The PDK used here is IHP SG13G2 with a modified .lib file: the timing, capacitance and power values were changed, while the .lef, .gds and wire RC files are unchanged. All results below are for the modified .lib, and differ from what the original PDK gives.

$ cat config.mk
export PLATFORM = ihp-sg13g2
export DESIGN_NAME = decode_ctrl_pipe
export DESIGN_NICKNAME = d
export VERILOG_FILES = /design/src/rtl/decode_ctrl_pipe.sv
export SDC_FILE = /design/constraint.sdc
export NUM_CORES = 1
export LEC_CHECK = 0
export BUFFER_PORTS_ARGS = -buffer_cell sg13g2_buf_2
export CAP_MARGIN = 20
export CELL_PAD_IN_SITES_DETAIL_PLACEMENT = 1
export CELL_PAD_IN_SITES_GLOBAL_PLACEMENT = 2
export CORE_ASPECT_RATIO = 1.5
export CORE_MARGIN = 20
export CORE_UTILIZATION = 31
export CTS_CLUSTER_SIZE = 6
export DETAILED_ROUTE_END_ITERATION = 8
export LIB_FILES = /design/modified/sg13g2_stdcell_typ_1p20V_25C.lib
export PLACE_DENSITY_LB_ADDON = 0.1
export SLEW_MARGIN = 25
export SYNTH_ARGS = -nofsm -noshare
export SYNTH_HDL_FRONTEND = slang
export SYNTH_SLANG_ARGS = --single-unit
$ cat constraint.sdc
create_clock -name clk -period 1.9 [get_ports clk]
set_input_delay 0.095 -clock clk [delete_from_list [all_inputs] [get_ports clk]]
set_output_delay 0.095 -clock clk [all_outputs]
set_load 0.01 [all_outputs]
$ cat src/rtl/decode_ctrl_pipe.sv
// Registered D->E control decoder with HI/LO multiply/divide support, MDU busy timer and MDU stall.
// Build option ILLEGAL_TRAP_EN: unknown encodings issue as a valid bundle flagged by e_illegal.
module decode_ctrl_pipe #(
  parameter int MULT_CYCLES = 5,
  parameter int DIV_CYCLES  = 10,
  parameter int CNT_W       = 4
) (
  input  logic        clk,
  input  logic        reset,
  input  logic [31:0] instr_d,
  input  logic        valid_d,
  input  logic        stall_in,
  input  logic        flush,
  output logic        stall_out,
  output logic        e_valid,
  output logic        e_reg_write,
  output logic        e_mem_write,
  output logic        e_alu_src,
  output logic        e_branch,
  output logic        e_jump,
  output logic [1:0]  e_reg_dst,
  output logic [1:0]  e_mem2reg,
  output logic [1:0]  e_ext_op,
  output logic [3:0]  e_alu_op,
  output logic [1:0]  e_ls_type,
  output logic [5:0]  e_b_op,
  output logic [1:0]  e_jump_src,
  output logic [2:0]  e_mdu_op,
  output logic        e_hilo_sel,
  output logic        mdu_start,
  output logic        mdu_busy,
  output logic        e_illegal
);

  typedef struct packed {
    logic       valid;
    logic       reg_write;
    logic       mem_write;
    logic       alu_src;
    logic       branch;
    logic       jump;
    logic [1:0] reg_dst;
    logic [1:0] mem2reg;
    logic [1:0] ext_op;
    logic [3:0] alu_op;
    logic [1:0] ls_type;
    logic [5:0] b_op;
    logic [1:0] jump_src;
    logic [2:0] mdu_op;
    logic       hilo_sel;
    logic       illegal;
  } ctrl_t;

  localparam logic [5:0] OP_R      = 6'h00;
  localparam logic [5:0] OP_REGIMM = 6'h01;
  localparam logic [5:0] OP_J      = 6'h02;
  localparam logic [5:0] OP_JAL    = 6'h03;
  localparam logic [5:0] OP_BEQ    = 6'h04;
  localparam logic [5:0] OP_BNE    = 6'h05;
  localparam logic [5:0] OP_BLEZ   = 6'h06;
  localparam logic [5:0] OP_BGTZ   = 6'h07;
  localparam logic [5:0] OP_ORI    = 6'h0D;
  localparam logic [5:0] OP_LUI    = 6'h0F;
  localparam logic [5:0] OP_LB     = 6'h20;
  localparam logic [5:0] OP_LH     = 6'h21;
  localparam logic [5:0] OP_LW     = 6'h23;
  localparam logic [5:0] OP_LBU    = 6'h24;
  localparam logic [5:0] OP_SB     = 6'h28;
  localparam logic [5:0] OP_SH     = 6'h29;
  localparam logic [5:0] OP_SW     = 6'h2B;

  localparam logic [5:0] F_JR    = 6'h08;
  localparam logic [5:0] F_MFHI  = 6'h10;
  localparam logic [5:0] F_MTHI  = 6'h11;
  localparam logic [5:0] F_MFLO  = 6'h12;
  localparam logic [5:0] F_MTLO  = 6'h13;
  localparam logic [5:0] F_MULT  = 6'h18;
  localparam logic [5:0] F_MULTU = 6'h19;
  localparam logic [5:0] F_DIV   = 6'h1A;
  localparam logic [5:0] F_DIVU  = 6'h1B;
  localparam logic [5:0] F_ADD   = 6'h20;
  localparam logic [5:0] F_SUB   = 6'h22;
  localparam logic [5:0] F_OR    = 6'h25;

  logic [5:0]       opcode;
  logic [5:0]       funct;
  logic [4:0]       rt;
  logic             unused_fields;
  ctrl_t            dec;
  ctrl_t            ctrl_next;
  ctrl_t            ctrl_reg;
  logic             known;
  logic             mdu_cls;
  logic             mdu_go;
  logic             issue;
  logic             start_reg;
  logic [CNT_W-1:0] cnt_reg;
  logic [CNT_W-1:0] cnt_next;

  assign opcode        = instr_d[31:26];
  assign funct         = instr_d[5:0];
  assign rt            = instr_d[20:16];
  assign unused_fields = ^{instr_d[25:21], instr_d[15:6]};

  always_comb begin
    dec     = '0;
    known   = 1'b0;
    mdu_cls = 1'b0;
    mdu_go  = 1'b0;
    case (opcode)
      OP_R: begin
        case (funct)
          F_ADD, F_SUB, F_OR: begin
            known         = 1'b1;
            dec.reg_write = 1'b1;
            dec.reg_dst   = 2'b01;
            dec.alu_op    = (funct == F_SUB) ? 4'h1 : (funct == F_OR) ? 4'h2 : 4'h0;
          end
          F_JR: begin
            known        = 1'b1;
            dec.jump     = 1'b1;
            dec.jump_src = 2'b10;
          end
          // funct[1:0] orders mult, multu, div, divu onto mdu_op 1..4
          F_MULT, F_MULTU, F_DIV, F_DIVU: begin
            known      = 1'b1;
            mdu_cls    = 1'b1;
            mdu_go     = 1'b1;
            dec.mdu_op = {1'b0, funct[1:0]} + 3'd1;
          end
          F_MTHI, F_MTLO: begin
            known      = 1'b1;
            mdu_cls    = 1'b1;
            dec.mdu_op = funct[1] ? 3'b110 : 3'b101;
          end
          F_MFHI, F_MFLO: begin
            known         = 1'b1;
            mdu_cls       = 1'b1;
            dec.reg_write = 1'b1;
            dec.reg_dst   = 2'b01;
            dec.mem2reg   = 2'b11;
            dec.hilo_sel  = ~funct[1];
          end
          default: ;
        endcase
      end
      OP_REGIMM: begin
        if (rt == 5'd0 || rt == 5'd1) begin
          known      = 1'b1;
          dec.branch = 1'b1;
          dec.ext_op = 2'b10;
          dec.b_op   = rt[0] ? 6'b010000 : 6'b000010;
        end
      end
      OP_J, OP_JAL: begin
        known        = 1'b1;
        dec.jump     = 1'b1;
        dec.jump_src = 2'b01;
        if (opcode == OP_JAL) begin
          dec.reg_write = 1'b1;
          dec.reg_dst   = 2'b11;
          dec.mem2reg   = 2'b10;
        end
      end
      OP_BEQ, OP_BNE, OP_BLEZ, OP_BGTZ: begin
        known      = 1'b1;
        dec.branch = 1'b1;
        dec.ext_op = 2'b10;
        case (opcode)
          OP_BEQ:  dec.b_op = 6'b100000;
          OP_BNE:  dec.b_op = 6'b000001;
          OP_BLEZ: dec.b_op = 6'b000100;
          default: dec.b_op = 6'b001000;
        endcase
      end
      OP_ORI, OP_LUI: begin
        known         = 1'b1;
        dec.reg_write = 1'b1;
        dec.reg_dst   = 2'b10;
        dec.alu_src   = 1'b1;
        dec.ext_op    = (opcode == OP_ORI) ? 2'b01 : 2'b00;
        dec.alu_op    = (opcode == OP_ORI) ? 4'h2 : 4'h3;
      end
      // opcode[3] separates stores (0x28..0x2B) from loads (0x20..0x24)
      OP_LB, OP_LH, OP_LW, OP_LBU, OP_SB, OP_SH, OP_SW: begin
        known       = 1'b1;
        dec.alu_src = 1'b1;
        dec.ext_op  = 2'b10;
        if (opcode[3]) begin
          dec.mem_write = 1'b1;
        end else begin
          dec.reg_write = 1'b1;
          dec.reg_dst   = 2'b10;
          dec.mem2reg   = 2'b01;
        end
        case (opcode)
          OP_LB, OP_SB: dec.ls_type = 2'b01;
          OP_LH, OP_SH: dec.ls_type = 2'b11;
          OP_LBU:       dec.ls_type = 2'b10;
          default:      dec.ls_type = 2'b00;
        endcase
      end
      default: ;
    endcase
    dec.valid = known;
  end

  assign mdu_busy  = (cnt_reg != '0);
  assign stall_out = valid_d & mdu_cls & (mdu_busy | start_reg);
  assign issue     = valid_d & ~flush & ~stall_in & ~stall_out;

  always_comb begin
    ctrl_next = '0;
    if (issue) begin
      if (known) begin
        ctrl_next = dec;
      end
`ifdef ILLEGAL_TRAP_EN
      else begin
        ctrl_next.valid   = 1'b1;
        ctrl_next.illegal = 1'b1;
      end
`endif
    end
  end

  // The bundle issued alongside the start pulse tells mult (op 1,2) from div (op 3,4)
  always_comb begin
    cnt_next = cnt_reg;
    if (start_reg) begin
      cnt_next = (ctrl_reg.mdu_op >= 3'd3) ? CNT_W'(DIV_CYCLES) : CNT_W'(MULT_CYCLES);
    end else if (mdu_busy) begin
      cnt_next = cnt_reg - CNT_W'(1);
    end
  end

  always_ff @(posedge clk) begin
    if (!reset) begin
      ctrl_reg  <= '0;
      start_reg <= 1'b0;
      cnt_reg   <= '0;
    end else begin
      ctrl_reg  <= ctrl_next;
      start_reg <= issue & mdu_go;
      cnt_reg   <= cnt_next;
    end
  end

  assign mdu_start   = start_reg;
  assign e_valid     = ctrl_reg.valid;
  assign e_reg_write = ctrl_reg.reg_write;
  assign e_mem_write = ctrl_reg.mem_write;
  assign e_alu_src   = ctrl_reg.alu_src;
  assign e_branch    = ctrl_reg.branch;
  assign e_jump      = ctrl_reg.jump;
  assign e_reg_dst   = ctrl_reg.reg_dst;
  assign e_mem2reg   = ctrl_reg.mem2reg;
  assign e_ext_op    = ctrl_reg.ext_op;
  assign e_alu_op    = ctrl_reg.alu_op;
  assign e_ls_type   = ctrl_reg.ls_type;
  assign e_b_op      = ctrl_reg.b_op;
  assign e_jump_src  = ctrl_reg.jump_src;
  assign e_mdu_op    = ctrl_reg.mdu_op;
  assign e_hilo_sel  = ctrl_reg.hilo_sel;
  assign e_illegal   = ctrl_reg.illegal;

endmodule

$ cat ihp-sg13g2_excerpts/config.mk
# Some lines of ihp-sg13g2/config.mk
# The design's config.mk overrides what is set with ?=.
export DONT_USE_CELLS += \
sg13g2_lgcp_1 \
sg13g2_sighold \
sg13g2_slgcp_1 \
sg13g2_dfrbp_2
export MIN_ROUTING_LAYER    ?= Metal2
export MAX_ROUTING_LAYER    ?= Metal5
$ cat ihp-sg13g2_excerpts/tech.lef
# Some lines of ihp-sg13g2/lef/sg13g2_tech.lef
LAYER Metal1
  TYPE ROUTING ;
  DIRECTION HORIZONTAL ;
  PITCH 0.42 ;
  WIDTH 0.16 ;
END Metal1
LAYER Metal2
  TYPE ROUTING ;
  DIRECTION VERTICAL ;
  PITCH 0.48 ;
  WIDTH 0.20 ;
END Metal2
LAYER Metal3
  TYPE ROUTING ;
  DIRECTION HORIZONTAL ;
  PITCH 0.42 ;
  WIDTH 0.20 ;
END Metal3
LAYER Metal4
  TYPE ROUTING ;
  DIRECTION VERTICAL ;
  PITCH 0.48 ;
  WIDTH 0.20 ;
END Metal4
LAYER Metal5
  TYPE ROUTING ;
  DIRECTION HORIZONTAL ;
  PITCH 0.42 ;
  WIDTH 0.20 ;
END Metal5
# Some lines of ihp-sg13g2/lef/sg13g2_stdcell.lef
SITE CoreSite
  CLASS CORE ;
  SIZE 0.48 BY 3.78 ;
END CoreSite
$ cat ihp-sg13g2_excerpts/setRC.tcl
# Some lines of ihp-sg13g2/setRC.tcl
# kohm/um and pF/um, for estimates until the routed wires are extracted.
set_layer_rc -layer Metal2 -resistance 2.53519E-03 -capacitance 1.69121E-04
set_layer_rc -layer Metal3 -resistance 1.54329E-03 -capacitance 1.82832E-04
set_layer_rc -layer Metal4 -resistance 6.31424E-04 -capacitance 1.66454E-04
set_layer_rc -layer Metal5 -resistance 6.84051E-04 -capacitance 8.57431E-05
set_wire_rc -signal -resistance 2.07259E-03 -capacitance 1.73072E-04
set_wire_rc -clock -resistance 2.48603E-03 -capacitance 1.44812E-04
$ cat ihp-sg13g2_excerpts/modified/cells.lib
/* modified .lib: these are not the original PDK's values */
/* Excerpt of the modified library that the flow read. Cells: for some kinds of gate, the type with
   the most instances after synthesis of run 1. Some cells of the worst setup path after synthesis
   of run 1 are included. Delay tables are given for some arcs of that path, cut to the rows and
   columns near its slews and loads. Where several tables fit an arc's edges, the slowest sets its
   delay; tables that set no delay on this path are left out. Further tables are examples, with
   their first few index points only. Everything else is left out. */
/* /design/modified/sg13g2_stdcell_typ_1p20V_25C.lib (modified) */
library (sg13g2_stdcell_typ_1p20V_25C) {
  delay_model : table_lookup;
  capacitive_load_unit (1,pf);
  leakage_power_unit : "1pW";
  time_unit : "1ns";
  voltage_unit : "1V";
  nom_voltage : 1.2;
  power_lut_template (POWER_7x7ds1) {
    variable_1 : input_transition_time;
    variable_2 : total_output_net_capacitance;
  }
  lu_table_template (TIMING_DELAY_7x7ds1) {
    variable_1 : input_net_transition;
    variable_2 : total_output_net_capacitance;
  }
  power_lut_template (passive_POWER_7x1ds1) {
    variable_1 : input_transition_time;
  }
  cell (sg13g2_a21o_1) {
    area : 12.7008;
    pin (X) {
      direction : "output";
      function : "((A1*A2)+B1)";
      timing () {
        related_pin : "A2";
        timing_sense : positive_unate;
        timing_type : combinational;
        when : "!B1";
        cell_fall (TIMING_DELAY_7x7ds1) {
          index_1 ("0.0186, 0.0966");
          index_2 ("0.001, 0.0234");
          values ( \
            "0.130719, 0.214543", \
            "0.171345, 0.256025" \
          );
        }
      }
    }
    pin (A1) {
      direction : "input";
      capacitance : 0.0034785;
    }
    pin (A2) {
      direction : "input";
      capacitance : 0.0035934;
    }
    pin (B1) {
      direction : "input";
      capacitance : 0.00336849;
    }
  }
  cell (sg13g2_a21oi_1) {
    area : 9.072;
    cell_leakage_power : 46.9356;
    pin (Y) {
      direction : "output";
      function : "!((A1*A2)+B1)";
      internal_power () {
        related_pin : "B1";
        rise_power (POWER_7x7ds1) {
          index_1 ("0.0186, 0.0966, 0.174");
          index_2 ("0.001, 0.0234, 0.039");
          values ( \
            "0.00251345, 0.00301494, 0.00296867", \
            "0.00244683, 0.00273601, 0.00278984", \
            "0.00261942, 0.00265021, 0.0027169" \
          );
        }
      }
    }
    pin (A1) {
      direction : "input";
      capacitance : 0.00385782;
    }
    pin (A2) {
      direction : "input";
      capacitance : 0.00390335;
    }
    pin (B1) {
      direction : "input";
      capacitance : 0.00368421;
    }
  }
  cell (sg13g2_and2_1) {
    area : 9.072;
    cell_leakage_power : 66.0528;
    pin (X) {
      direction : "output";
      function : "(A*B)";
      timing () {
        related_pin : "A";
        timing_sense : positive_unate;
        timing_type : combinational;
        cell_rise (TIMING_DELAY_7x7ds1) {
          index_1 ("0.0186, 0.0966, 0.174");
          index_2 ("0.001, 0.0234");
          values ( \
            "0.078231, 0.159397", \
            "0.116215, 0.198529", \
            "0.141141, 0.22443" \
          );
        }
      }
    }
    pin (A) {
      direction : "input";
      capacitance : 0.00312735;
    }
    pin (B) {
      direction : "input";
      capacitance : 0.00311943;
    }
  }
  cell (sg13g2_buf_1) {
    area : 7.2576;
    cell_leakage_power : 80.5314;
    pin (X) {
      direction : "output";
      function : "A";
    }
    pin (A) {
      direction : "input";
      capacitance : 0.00190125;
    }
  }
  cell (sg13g2_buf_8) {
    area : 23.5872;
    pin (X) {
      direction : "output";
      function : "A";
      timing () {
        related_pin : "A";
        timing_sense : positive_unate;
        timing_type : combinational;
        cell_fall (TIMING_DELAY_7x7ds1) {
          index_1 ("0.0186, 0.0966");
          index_2 ("0.001, 0.1872");
          values ( \
            "0.0832139, 0.169731", \
            "0.132261, 0.220375" \
          );
        }
      }
    }
    pin (A) {
      direction : "input";
      capacitance : 0.00719526;
    }
  }
  cell (sg13g2_dfrbpq_1) {
    area : 48.9888;
    cell_leakage_power : 377.782;
    pin (Q) {
      direction : "output";
      function : "IQ";
      timing () {
        related_pin : "CLK";
        timing_sense : non_unate;
        timing_type : rising_edge;
        cell_fall (TIMING_DELAY_7x7ds1) {
          index_1 ("0.0186, 0.0966, 0.174");
          index_2 ("0.001, 0.0234");
          values ( \
            "0.155828, 0.211209", \
            "0.193813, 0.249322", \
            "0.219349, 0.274828" \
          );
        }
      }
    }
    pin (CLK) {
      direction : "input";
      capacitance : 0.00252041;
      internal_power () {
        rise_power (passive_POWER_7x1ds1) {
          index_1 ("0.0186, 0.0966, 0.174");
          values ( \
            "0.0131457, 0.012686, 0.0127174" \
          );
        }
      }
    }
    pin (D) {
      direction : "input";
      capacitance : 0.00129185;
    }
    pin (RESET_B) {
      direction : "input";
      capacitance : 0.00462886;
    }
    ff (IQ,IQN) {
      clear : "RESET_B'";
      clocked_on : "CLK";
      next_state : "D";
    }
  }
  cell (sg13g2_inv_1) {
    area : 5.4432;
    cell_leakage_power : 39.062;
    pin (Y) {
      direction : "output";
      function : "!(A)";
      timing () {
        related_pin : "A";
        timing_sense : negative_unate;
        timing_type : combinational;
        cell_rise (TIMING_DELAY_7x7ds1) {
          index_1 ("0.0186, 0.0966, 0.174");
          index_2 ("0.001, 0.0234, 0.039");
          values ( \
            "0.0320809, 0.132439, 0.199894", \
            "0.0621401, 0.198711, 0.268854", \
            "0.0771565, 0.251207, 0.32953" \
          );
        }
      }
    }
    pin (A) {
      direction : "input";
      capacitance : 0.00338359;
    }
  }
  cell (sg13g2_nand3_1) {
    area : 9.072;
    cell_leakage_power : 37.4895;
    pin (Y) {
      direction : "output";
      function : "!(A*B*C)";
      timing () {
        related_pin : "A";
        timing_sense : negative_unate;
        timing_type : combinational;
        cell_rise (TIMING_DELAY_7x7ds1) {
          index_1 ("0.0186, 0.0966");
          index_2 ("0.001, 0.0234");
          values ( \
            "0.035866, 0.125142", \
            "0.0690119, 0.185315" \
          );
        }
      }
    }
    pin (A) {
      direction : "input";
      capacitance : 0.00264939;
    }
    pin (B) {
      direction : "input";
      capacitance : 0.00276873;
    }
    pin (C) {
      direction : "input";
      capacitance : 0.00274084;
    }
  }
  cell (sg13g2_nor2_1) {
    area : 7.2576;
    cell_leakage_power : 54.7295;
    pin (Y) {
      direction : "output";
      function : "!(A+B)";
      internal_power () {
        related_pin : "B";
        rise_power (POWER_7x7ds1) {
          index_1 ("0.0186, 0.0966");
          index_2 ("0.001, 0.0234, 0.039");
          values ( \
            "0.00298437, 0.00354257, 0.00354592", \
            "0.00287292, 0.00320416, 0.00325161" \
          );
        }
      }
    }
    pin (A) {
      direction : "input";
      capacitance : 0.00273661;
    }
    pin (B) {
      direction : "input";
      capacitance : 0.00262715;
    }
  }
  cell (sg13g2_nor2b_2) {
    area : 12.7008;
    pin (Y) {
      direction : "output";
      function : "!(A+!B_N)";
      timing () {
        related_pin : "B_N";
        timing_sense : positive_unate;
        timing_type : combinational;
        cell_rise (TIMING_DELAY_7x7ds1) {
          index_1 ("0.174, 0.3294, 0.6408");
          index_2 ("0.001, 0.0468");
          values ( \
            "0.222673, 0.436721", \
            "0.280867, 0.497425", \
            "0.361387, 0.585012" \
          );
        }
      }
    }
    pin (A) {
      direction : "input";
      capacitance : 0.00510449;
    }
    pin (B_N) {
      direction : "input";
      capacitance : 0.00241242;
    }
  }
  cell (sg13g2_o21ai_1) {
    area : 9.072;
    cell_leakage_power : 65.8528;
    pin (Y) {
      direction : "output";
      function : "!((A1+A2)*B1)";
      timing () {
        related_pin : "A1";
        timing_sense : negative_unate;
        timing_type : combinational;
        cell_rise (TIMING_DELAY_7x7ds1) {
          index_1 ("0.0186, 0.0966, 0.174");
          index_2 ("0.001, 0.0234");
          values ( \
            "0.0915729, 0.306369", \
            "0.130627, 0.350764", \
            "0.156021, 0.388758" \
          );
        }
      }
    }
    pin (A1) {
      direction : "input";
      capacitance : 0.00431558;
    }
    pin (A2) {
      direction : "input";
      capacitance : 0.00427597;
    }
    pin (B1) {
      direction : "input";
      capacitance : 0.00410833;
    }
  }
  cell (sg13g2_or2_1) {
    area : 9.072;
    cell_leakage_power : 80.4265;
    pin (X) {
      direction : "output";
      function : "(A+B)";
      timing () {
        related_pin : "A";
        timing_sense : positive_unate;
        timing_type : combinational;
        cell_rise (TIMING_DELAY_7x7ds1) {
          index_1 ("0.0186, 0.0966, 0.174");
          index_2 ("0.001, 0.0234, 0.039");
          values ( \
            "0.0896231, 0.194522, 0.263581", \
            "0.148713, 0.254445, 0.323587", \
            "0.18682, 0.293934, 0.363011" \
          );
        }
      }
    }
    pin (A) {
      direction : "input";
      capacitance : 0.00293781;
    }
    pin (B) {
      direction : "input";
      capacitance : 0.00273357;
    }
  }
  cell (sg13g2_tiehi) {
    area : 7.2576;
    cell_leakage_power : 40.6463;
    pin (L_HI) {
      direction : "output";
      function : "1";
    }
  }
  cell (sg13g2_xnor2_1) {
    area : 14.5152;
    cell_leakage_power : 159.709;
    pin (Y) {
      direction : "output";
      function : "!(A^B)";
      timing () {
        related_pin : "A";
        timing_sense : non_unate;
        timing_type : combinational;
        cell_rise (TIMING_DELAY_7x7ds1) {
          index_1 ("0.0186, 0.0966");
          index_2 ("0.001, 0.0234");
          values ( \
            "0.084314, 0.288943", \
            "0.127004, 0.338804" \
          );
        }
      }
    }
    pin (A) {
      direction : "input";
      capacitance : 0.00646506;
    }
    pin (B) {
      direction : "input";
      capacitance : 0.00585156;
    }
  }
}
# results with the modified .lib
Yosys cells after proc, flatten, opt, wreduce, memory -nomap -nowiden
Cells that the tools add are included.
Word-level totals
  memories kept: 0
  logic and storage cells: 134
  memory bits (writable): 0
  latch bits: 0
  register bits: 36
  memory bits (read-only): 0
Operators by class
  $mul: 0
  equal/unequal tests: 29
  shift operators: 0
  reduce and logical (&&, ||, !) cells: 26
  div/mod/pow operators: 0
  bitwise gates (word level): 11
  mux-type cells: 47
  magnitude comparators: 1
  add/sub/neg operators: 2
Operators by type and width (count)
  $eq A6 B6 Y1 const B: 10
  $eq A6 B5 Y1 const B: 8
  $mux W31: 1
  $eq A6 B3 Y1 const B: 4
  $mux W4: 6
  $eq A6 B4 Y1 const B: 3
  $pmux W2 S3: 3
  $pmux W6 S3: 1
  $mux W1: 17
  $mux W2: 8
  $reduce_or A15 Y1: 1
  $eq A6 B2 Y1 const B: 2
  $pmux W6 S2: 1
  $reduce_or A12 Y1: 1
  $reduce_or A2 Y1: 6
  $reduce_or A11 Y1: 1
  $mux W5: 2
  $reduce_or A9 Y1: 1
  $pmux W2 S4: 1
  $pmux W4 S2: 1
  $reduce_and A4 Y1: 2
  $reduce_or A4 Y1: 2
  $reduce_or A8 Y1: 1
  $reduce_or A7 Y1: 1
  23 further kinds: 32

Logic depth before layout (Yosys ltp)
Gate-level depths: netlist of run 1.
  depth in word-level cells: 9
  depth in mapped cells: 7
  gate-level depth less buffers: 5

Worst setup path before layout of run 1
No wires, ideal clock.
  path kind: reg2reg
  start: register cnt_reg[0]
  end: register ctrl_reg (netlist bit e_ext_op[0])
  cell stages (with the launch flop): 7
  data arrival time: 1.319 ns
  clock period less this slack: 1.463 ns
  path slack: 0.437 ns
  library setup time: 0.144 ns
  path through: dfrbpq_1 nor4_2 nor2b_2 nor2_1 a21o_1 buf_8 nor3_2
On the way
  cells in the longest elaborated chain, start to end: 6
RTL lines
  start, declared: RTL line 97  | logic [CNT_W-1:0] cnt_reg;
  start signal, assigned: RTL line 245  | cnt_reg <= cnt_next;
  $reduce_bool A4 Y1: RTL line 208  | assign mdu_busy = (cnt_reg != '0);
  $or A1 B1 Y1: RTL line 209  | assign stall_out = valid_d & mdu_cls & (mdu_busy | start_reg);
  $and A1 B1 Y1: RTL line 209
  $not A1 Y1: RTL line 210  | assign issue = valid_d & ~flush & ~stall_in & ~stall_out;
  $and A1 B1 Y1: RTL line 210
  $reduce_and A3 Y1 (no line)
  end signal, assigned: RTL line 243  | ctrl_reg <= ctrl_next;
  end, declared: RTL line 91  | ctrl_t ctrl_reg;
Every way passes these cells.
A chain may end at the register's enable or synchronous reset.

Worst setup path after layout of run 1
  start: register cnt_reg[1]
  end: register ctrl_reg (netlist bit e_ext_op[0])
Same word-level chain as after synthesis.

Use of the excerpt's cells after synthesis of run 1
Instances and area
  dfrbpq_1: count 33, total area 1616.6 sq um
  nor2_1: count 19, total area 137.9 sq um
  a21oi_1: count 17, total area 154.2 sq um
  nand3_1: count 11, total area 99.8 sq um
  o21ai_1: count 10, total area 90.7 sq um
  inv_1: count 10, total area 54.4 sq um
  and2_1: count 6, total area 54.4 sq um
  buf_1: count 4, total area 29.0 sq um
  buf_8: count 3, total area 70.8 sq um
  or2_1: count 3, total area 27.2 sq um
  a21o_1: count 2, total area 25.4 sq um
  xnor2_1: count 1, total area 14.5 sq um
  nor2b_2: count 1, total area 12.7 sq um
  tiehi: count 1, total area 7.3 sq um
  other types (17): count 54, total area 609.6 sq um
  all cells: count 175, total area 3004.6 sq um

Worst setup path after synthesis of run 1, arc by arc
No wires, ideal clock.
Launch
  path kind: reg2reg
  launch clock arrival: 0.0000 ns
Arc by arc
  dfrbpq_1: timing arc CLK to Q, transitions rise to fall, slew at the input 0.0000 ns, fanout 6, load capacitance 0.0222 pF, cell delay 0.1991 ns, arrival at the output 0.1991 ns
  nor4_2: timing arc A to Y, transitions fall to rise, slew at the input 0.0759 ns, fanout 3, load capacitance 0.0086 pF, cell delay 0.2756 ns, arrival at the output 0.4747 ns
  nor2b_2: timing arc B_N to Y, transitions rise to rise, slew at the input 0.2138 ns, fanout 2, load capacitance 0.0054 pF, cell delay 0.2581 ns, arrival at the output 0.7328 ns
  nor2_1: timing arc A to Y, transitions rise to fall, slew at the input 0.0903 ns, fanout 2, load capacitance 0.0065 pF, cell delay 0.1044 ns, arrival at the output 0.8373 ns
  a21o_1: timing arc A2 to X, transitions fall to fall, slew at the input 0.0695 ns, fanout 4, load capacitance 0.0176 pF, cell delay 0.2196 ns, arrival at the output 1.0569 ns
  buf_8: timing arc A to X, transitions fall to fall, slew at the input 0.0909 ns, fanout 10, load capacitance 0.0385 pF, cell delay 0.1464 ns, arrival at the output 1.2033 ns
  nor3_2: timing arc B to Y, transitions fall to rise, slew at the input 0.0424 ns, fanout 1, load capacitance 0.0013 pF, cell delay 0.1153 ns, arrival at the output 1.3186 ns
End of the path
  data arrival time: 1.3186 ns
  data required time: 1.7560 ns
  path slack: 0.4374 ns

# results with the modified .lib
==> reports/summary.txt, run 1 <==
Clock Sinks = 33
Tot GR Track Use = 0.0511
Die height = 161 um
Fin nets = 312
Cells after synthesis = 175
TritonCTS clock tree = built
Residual DRC = 0
Syn Area/Cell = 17.2 um2
Vias in the first global route = 1506
Leakage power = 231 nW
Top cells by area, synth = dfrbpq_1 54%, a21oi_1 5.1%, nor2_1 4.6%
Reg2Reg Setup Slack = 0.13 ns
Post-Layout Cell Count = 280
Final count of pins violating max slew = 0
Drt wl/cell = 24.6 um
Die area = 19300 um2
Post-Route WL = 6900 um
TAP cells = 0
Placeable core region = 9390 um2
WL Metal3 = 2530 um
PD cells = 409 nW/um2
Clk slew on worst S/H paths = 0.05 ns
Top FF cell, synth = dfrbpq_1
Die width = 120 um
Synthesis-to-layout area growth = 29.5%
CP Capture Type = register
Avg Vias per Cell = 4.97
CTS Buf Count = 9
Final min period = 1.77 ns
Worst-Skew Late Latency = 0.31 ns
Worst VDD drop = 1950 uV
Yosys reg bits = 33
First-pass GRT wire length = 10200 um
Status = finished, final reports clean
Row cnt = 31
Initial DRC Count = 70
Metal2 wire length = 4340 um
Commonest cells after routing, fill and taps aside = 60 x buf_2, 33 x dfrbpq_1, 33 x tiehi
Max-Cap Viols = 0
Yosys top cell by area = dfrbpq_1
CTS max path bufs = 2
H-tree depth = 3
Placed Cells = 259
Root buffer cell = buf_4
# port buffers = 52
DR pass1 iterations = 4
Antenna Violating Nets Remaining = 0
Post-DP HPWL = 5600 um
CP Max Fanout = 8
Cell variety after synth = 31
Final Hold Viols = 0
Max-fanout violation count = 0
Cell Area, Synth = 3000 um2
Yosys warns = 1
Post-synth top area share = 0.538
Max FFs per register = 6
Critical Path Start Type = register
Fmax = 566 MHz
Share of cells above drive strength 1 = 0.293
Metal4 WL post-DR = 31 um
Largest net degree at the start of global routing = 9
Starting Density = 0.320
Gr ovfl total = 0
HP Class = input port to register
Rel. slew slack = 0.851
Tcrit/Tclk final = 0.930
Final setup fails = 0
Top Metal Used = Metal4
Sequential area share after synthesis = 0.538
Commonest non-fill, non-tap cell in the layout = buf_2
Setup Crit Path Kind = register to register
Via count = 1391
Io pins = 71
Critical Path RT = 2.06 ns
Gpl congestion = 0.491
Worst EP arrival = 1.93 ns
Worst-margin pin slew = 0.374 ns
Initial antenna violation count = 0
Ant. Diodes = 0
Setup Skew = 0.00638 ns
Total power = 1.59 mW
[logic make-up (layout without fill, tap and decap cells)]
group / Yosys count / in the layout / synth area share
xor+xnor: 1 / 1 / 0.00483
buf+inv: 21 / 92 / 0.0670
compound gates: 33 / 33 / 0.107
flops: 33 / 33 / 0.538
other cells: 2 / 36 / 0.00483
simple gates: 85 / 85 / 0.278
[synthesized netlist by cell type (3+ instances only)]
| library cell | n |
|---|---|
| a21oi_1 | 17 |
| nor3_1 | 5 |
| nand3_1 | 11 |
| inv_1 | 10 |
| nor3_2 | 4 |
| nand2b_1 | 6 |
| nor2_1 | 19 |
| o21ai_1 | 10 |
| nor4_1 | 3 |
| nor4_2 | 4 |
| and2_1 | 6 |
| nand2_1 | 10 |
| buf_1 | 4 |
| and4_1 | 3 |
| buf_8 | 3 |
| or2_1 | 3 |
| dfrbpq_1 | 33 |
| nor2b_1 | 5 |
[power breakdown]
group	internal, mW	total [mW]	switching, mW
registers	1.11	1.11	0.000323
clock network	0.227	0.393	0.165
logic	0.0329	0.0858	0.0529
[final timing paths]
path | startpoint | end | cells after the start
max reg2reg | cnt_reg[1] | e_ext_op[0] | 6
min reg2reg | mdu_start | cnt_reg[0] | 2
max | cnt_reg[1] | e_ext_op[0] | 6
min | instr_d[3] | mdu_start | 2
[layer usage]
metal   vias up  GRT usage
Metal1      789          -
Metal2      596      0.146
Metal5        -          0
Metal3        6     0.0675
Metal4        0          0
[worst max-delay path, stage by stage (launching register included)]
cell and delay (ns):
dfrbpq_1 0.23, nor4_2 0.30, nor2b_2 0.28, nor2_1 0.13, a21o_1 0.29, buf_2 0.23
nor3_2 0.16
[cell type report]
class / instances / area (um2)
fillers: 700 / 5500
flip-flops and latches: 33 / 1620
multi-input cells: 119 / 1170
repair buffers: 66 / 593
tie cells: 36 / 261
clock buffers: 16 / 194
inverters: 10 / 54.4
[repair_timing]
action,in CTS,in global routing
hold buffers,2,0
resized for setup,0,1
setup buffers,0,3
setup endpoints to repair,0,9
endpoints found under the hold margin,2,0
[through the flow]
step                area (um2)  setup slack (ns)  utilization  TNS (ns)  hold slack (ns)
floorplan                 3250             0.437            -         0            0.165
global placement          3640             0.110        0.388         0            0.276
detailed placement        3640            0.0718        0.388         0            0.279
CTS                       3870            0.0332        0.412         0           0.0120
global route              3890           -0.0173        0.414   -0.0173           0.0121
finish                    3890             0.133        0.414         0           0.0251
(Power assumes the default switching activity.)
==> inputs of run 2 (changes only) <==
--- a/config.mk
+++ b/config.mk
@@ -16,6 +16,7 @@
 export DETAILED_ROUTE_END_ITERATION = 8
 export LIB_FILES = /design/modified/sg13g2_stdcell_typ_1p20V_25C.lib
 export PLACE_DENSITY_LB_ADDON = 0.1
+export SETUP_SLACK_MARGIN = 0.2
 export SLEW_MARGIN = 25
 export SYNTH_ARGS = -nofsm -noshare
 export SYNTH_HDL_FRONTEND = slang
# results with the modified .lib
==> reports/summary.txt, run 2 (synthesis results as in run 1) <==
Logic depth of the worst path, buffers included = 6 (unchanged)
CP max stage cell = a21o_2
Critical Path RT = 2.05 ns (about the same)
Worst hold path depth = 2 (unchanged)
Drt wl/cell = 24.6 um (about the same)
Crit path cell chain = nor4_2, nor2b_2, nor2_1, a21o_2, buf_8, nor3_2
Antenna Violating Nets Remaining = 0 (unchanged)
Hold_sp = instr_d[3]
Critical Path Start Type = register
Tot GR Track Use = 0.0516 (+0.000478)
Worst VDD drop = 1950 uV (about the same)
Row cnt = 31 (unchanged)
Synthesis-to-layout area growth = 31.3%
PD cells = 404 nW/um2 (-1.4%)
Comb pwr share = 0.055 (about the same)
Worst-Skew Late Latency = 0.30 ns (about the same)
First-pass GRT wire length = 10300 um (+1.1%)
Setup Crit Path Kind = register to register
Root buffer cell = buf_4
Post-DP HPWL = 5600 um (unchanged)
Sequential Power Share = 0.700 (about the same)
Final setup fails = 0 (unchanged)
TritonCTS clock tree = built
Final Cell Area = 3940 um2 (+1.4%)
Clk slew on worst S/H paths = 0.05 ns (about the same)
Worst-margin pin slew = 0.361 ns (-0.0131 ns)
CTS Buf Count = 9 (unchanged)
Vias in the first global route = 1519 (+0.86%)
Leakage power = 229 nW (-0.77%)
DR pass1 iterations = 4 (unchanged)
Ant. Diodes = 0 (unchanged)
Post-Route WL = 6970 um (+1.0%)
Max-fanout violation count = 0 (unchanged)
RR Startpoint = cnt_reg[1]
HP Class = input port to register
Worst EP arrival = 1.77 ns (-0.16 ns)
Max FFs per register = 6 (unchanged)
Sw power = 216 uW (-0.79%)
Commonest non-fill, non-tap cell in the layout = buf_2
# port buffers = 52 (unchanged)
Initial DRC Count = 91 (+30%)
Initial antenna violation count = 0 (unchanged)
Fmax = 617 MHz (+9.1%)
Max-Cap Viols = 0 (unchanged)
Worst path top cell family by delay = simple AND/OR/NAND/NOR gates
Tcrit/Tclk final = 0.853 (-0.0775)
TAP cells = 0 (unchanged)
Sum Neg Setup Slack = 0 ns (unchanged)
Clock Power Share = 0.245 (about the same)
Placeable core region = 9390 um2 (unchanged)
Status = finished, final reports clean
Hold endpoint = mdu_start
Post-Layout Cell Count = 283 (+1.1%)
RSZ-0062 raised after global routing = true
FF-to-FF path depth = 6 (unchanged)
Commonest cells after routing, fill and taps aside = 60 x buf_2, 33 x dfrbpq_1, 33 x tiehi
Fin nets = 315 (+0.96%)
Share of cells above drive strength 1 = 0.304 (+0.0110)
Die area = 19300 um2 (unchanged)
Final min period = 1.62 ns (-0.147 ns)
Die height = 161 um (unchanged)
Rel. slew slack = 0.856 (+0.00522)
WP buf/inv = 1 (unchanged)
Reg-to-reg critical path endpoint = e_ext_op[0]
Final Hold Viols = 0 (unchanged)
H-tree depth = 3 (unchanged)
CTS max path bufs = 2 (unchanged)
Via count = 1405 (+1.0%)
Worst hold slack = 0.0355 ns (+0.0104 ns)
Gpl congestion = 0.491 (unchanged)
CP Capture Type = register
Placed Cells = 259 (unchanged)
Gr ovfl total = 0 (unchanged)
Clock Sinks = 33 (unchanged)
Power Internal = 1.38 mW (about the same)
Placed instance area = 3640 um2 (unchanged)
Residual DRC = 0 (unchanged)
Largest net degree at the start of global routing = 9 (unchanged)
Setup Skew = 0.00668 ns (+0.000298 ns)
Die width = 120 um (unchanged)
CP Max Fanout = 8 (unchanged)
Final count of pins violating max slew = 0 (unchanged)
Reg2Reg Setup Slack = 0.28 ns (+0.15 ns)
Io pins = 71 (unchanged)
Max incr delay on CP = 0.28 ns (-0.02 ns)
Starting Density = 0.320 (unchanged)
Avg Vias per Cell = 4.96 (about the same)
Sw frac = 0.136 (-0.00103)
-- run 2: changes by cell type in the layout (fill, tap and decap cells not counted), sizes merged --
cell,change
buf,+3
-- run 2: worst reg2reg max path, stage by stage, from the launching register on --
cell,delay [ns]
dfrbpq_1,0.23
nor4_2,0.27
nor2b_2,0.27
nor2_1,0.13
a21o_2,0.28
buf_8,0.16
nor3_2,0.13
-- run 2: cell type report --
class,instances,area (um2)
Clock buffer,16,194
Multi-Input combinational cell,119,1190
Tie cell,36,261
Timing Repair Buffer,69,631
Fill cell,697,5450
Inverter,10,54.4
Sequential cell,33,1620
-- run 2: what timing repair did --
action | CTS | global route
hold buffers | 2 | 0
resized for setup | 2 | 4
setup buffers | 2 | 4
pin swaps | 1 | 2
setup endpoints to repair | 10 | 18
hold endpoints to repair | 2 | 0
cloned | 0 | 0
-- run 2: routing by layer --
layer	wire length (um)	vias to the layer above	GRT usage
Metal5	0	-	0
Metal4	107	0	0
Metal3	2500	13	0.0679
Metal2	4360	597	0.147
Metal1	-	795	-
-- run 2: worst max path at each step --
stage          startpoint          end  slack, ns
6_report       cnt_reg[1]  e_ext_op[0]       0.28
3_3_place_gp   cnt_reg[1]  e_ext_op[0]       0.11
2_1_floorplan  cnt_reg[0]  e_ext_op[0]       0.44
3_5_place_dp   cnt_reg[1]  e_ext_op[0]       0.07
4_1_cts        cnt_reg[1]  e_ext_op[0]       0.22
5_1_grt        cnt_reg[1]    stall_out       0.14
-- run 2: per-stage QoR --
stage | util | worst slack, ns | total power [mW]
3_5_place_dp | 0.388 | 0.0718 | 1.21
5_1_grt | 0.420 | 0.142 | 1.65
3_3_place_gp | 0.388 | 0.110 | 1.21
2_1_floorplan | - | 0.437 | 1.19
4_1_cts | 0.414 | 0.218 | 1.61
6_report | 0.420 | 0.280 | 1.59
-- run 2: power by group through the flow --
stage                     Combinational (mW)  Clock [mW]  Sequential (mW)
after floorplan                       0.0560           0             1.13
after global placement                0.0820           0             1.13
after detailed placement              0.0821           0             1.13
after CTS                             0.0851       0.411             1.11
after global routing                  0.0981       0.445             1.11
final                                 0.0871       0.391             1.11
==> inputs of run 3 (changes only) <==
--- a/config.mk
+++ b/config.mk
@@ -5,7 +5,7 @@
 export SDC_FILE = /design/constraint.sdc
 export NUM_CORES = 1
 export LEC_CHECK = 0
-export BUFFER_PORTS_ARGS = -buffer_cell sg13g2_buf_2
+export BUFFER_PORTS_ARGS = -buffer_cell sg13g2_buf_4
 export CAP_MARGIN = 20
 export CELL_PAD_IN_SITES_DETAIL_PLACEMENT = 1
 export CELL_PAD_IN_SITES_GLOBAL_PLACEMENT = 2
# results with the modified .lib
==> reports/summary.txt, run 3 (synthesis results as in run 1) <==
Status = finished, final reports clean
Worst-margin pin slew = 0.383 ns (+0.0219 ns)
Tot GR Track Use = 0.0524 (+0.000851)
Gr ovfl total = 0 (unchanged)
First-pass GRT wire length = 10600 um (+3.0%)
Drt wl/cell = 24.9 um (+1.2%)
Ant. Diodes = 0 (unchanged)
Via count = 1395 (-0.71%)
Vias in the first global route = 1518 (-0.066%)
Worst VDD drop = 6680 uV (+240%)
Avg Vias per Cell = 4.93 (-0.71%)
Residual DRC = 0 (unchanged)
Initial antenna violation count = 0 (unchanged)
Placed instance area = 3920 um2 (+7.6%)
Tcrit/Tclk final = 0.839 (-0.0135)
Die height = 161 um (unchanged)
Sum Neg Setup Slack = 0 ns (unchanged)
CTS max path bufs = 2 (unchanged)
Fmax = 627 MHz (+1.6%)
Max FFs per register = 6 (unchanged)
RSZ-0062 raised after global routing = false
Register area = 1620 um2 (unchanged)
Share of cells above drive strength 1 = 0.297 (-0.00707)
Total power = 1.61 mW (+1.2%)
Post-Route WL = 7050 um (+1.2%)
Rel. slew slack = 0.847 (-0.00872)
Critical Path Start Type = register
Worst hold slack = 0.0724 ns (+0.0369 ns)
Initial DRC Count = 59 (-35%)
Clock Sinks = 33 (unchanged)
PD cells = 378 nW/um2 (-6.5%)
Clk slew on worst S/H paths = 0.05 ns (about the same)
Largest net degree at the start of global routing = 9 (unchanged)
Placeable core region = 9390 um2 (unchanged)
Post-Layout Cell Count = 283 (unchanged)
Final Hold Viols = 0 (unchanged)
Setup Skew = 0.00680 ns (+0.000126 ns)
Starting Density = 0.320 (unchanged)
Root buffer cell = buf_4
HP Class = input port to register
Worst EP arrival = 1.75 ns (-0.02 ns)
Max-fanout violation count = 0 (unchanged)
# port buffers = 52 (unchanged)
Area of the multi-input gates = 1180 um2 (-0.15%)
H-tree depth = 3 (unchanged)
Setup Crit Path Kind = register to register
Io pins = 71 (unchanged)
TAP cells = 0 (unchanged)
Die area = 19300 um2 (unchanged)
Fillers = 662 (-5.0%)
Placed Cells = 258 (-0.39%)
Final Cell Area = 4270 um2 (+8.2%)
Commonest non-fill, non-tap cell in the layout = buf_4
Antenna Violating Nets Remaining = 0 (unchanged)
CP Max Fanout = 8 (unchanged)
TritonCTS clock tree = built
CP Capture Type = register
Max-Cap Viols = 0 (unchanged)
Gpl congestion = 0.491 (about the same)
Critical Path RT = 2.06 ns (about the same)
Synthesis-to-layout area growth = 42.1%
Row cnt = 31 (unchanged)
Post-DP HPWL = 5680 um (+1.3%)
Fin nets = 315 (unchanged)
Final setup fails = 0 (unchanged)
Die width = 120 um (unchanged)
Commonest cells after routing, fill and taps aside = 61 x buf_4, 33 x dfrbpq_1, 33 x tiehi
Final count of pins violating max slew = 0 (unchanged)
Leakage power = 225 nW (-1.8%)
Worst-Skew Late Latency = 0.31 ns (about the same)
Final min period = 1.59 ns (-0.0257 ns)
CTS Buf Count = 9 (unchanged)
DR pass1 iterations = 4 (unchanged)
-- run 3: changes by cell type in the layout (fill, tap and decap cells not counted), sizes merged --
cell         delta
buf             -5
dlygate4sd3     +5
-- run 3: final cells by class --
cell class | count | share of cell area
Multi-Input combinational cell | 119 | 0.278
Timing Repair Buffer | 69 | 0.224
Sequential cell | 33 | 0.379
Inverter | 10 | 0.0127
Tie cell | 36 | 0.0612
Clock buffer | 16 | 0.0455
-- run 3: report_power, final --
group	internal (mW)	total, mW	switching, mW
sequential	1.11	1.11	0.000368
clock	0.227	0.395	0.168
combinational	0.0480	0.102	0.0542
total	1.39	1.61	0.222
-- run 3: worst paths after layout --
check,slack [ns],endpoint,depth (start not counted),from
setup / recovery,0.31,e_ext_op[0],6,cnt_reg[1]
setup reg to reg,0.31,e_ext_op[0],6,cnt_reg[1]
hold reg to reg,0.46,cnt_reg[0],2,mdu_start
hold / removal,0.07,e_alu_op[0],3,instr_d[27]
-- run 3: per-layer routing --
| layer | global-route usage | vias up | routed length, um |
|---|---|---|---|
| Metal5 | 0 | - | 0 |
| Metal4 | 0 | 0 | 10 |
| Metal3 | 0.0696 | 2 | 2560 |
| Metal2 | 0.149 | 597 | 4480 |
| Metal1 | - | 796 | - |
-- run 3: metrics by stage --
step           setup slack (ns)   util
5_1_grt                   0.208  0.455
3_3_place_gp              0.172  0.417
3_5_place_dp              0.163  0.417
2_1_floorplan             0.437      -
4_1_cts                   0.223  0.448
6_report                  0.305  0.455
-- run 3: critical path, stage by stage, from the launching register on --
cell and delay [ns]:
dfrbpq_1 0.23, nor4_2 0.26, nor2b_2 0.26, nor2_1 0.12
a21o_2 0.28, buf_8 0.16, nor3_2 0.13
-- run 3: repair_timing --
| item | CTS | global route |
|---|---|---|
| endpoints found under the hold margin | 6 | 2 |
| pin swaps | 1 | 2 |
| setup endpoints to repair | 7 | 9 |
| setup buffers | 1 | 1 |
| hold buffers | 5 | 2 |
| gates resized for setup | 1 | 3 |
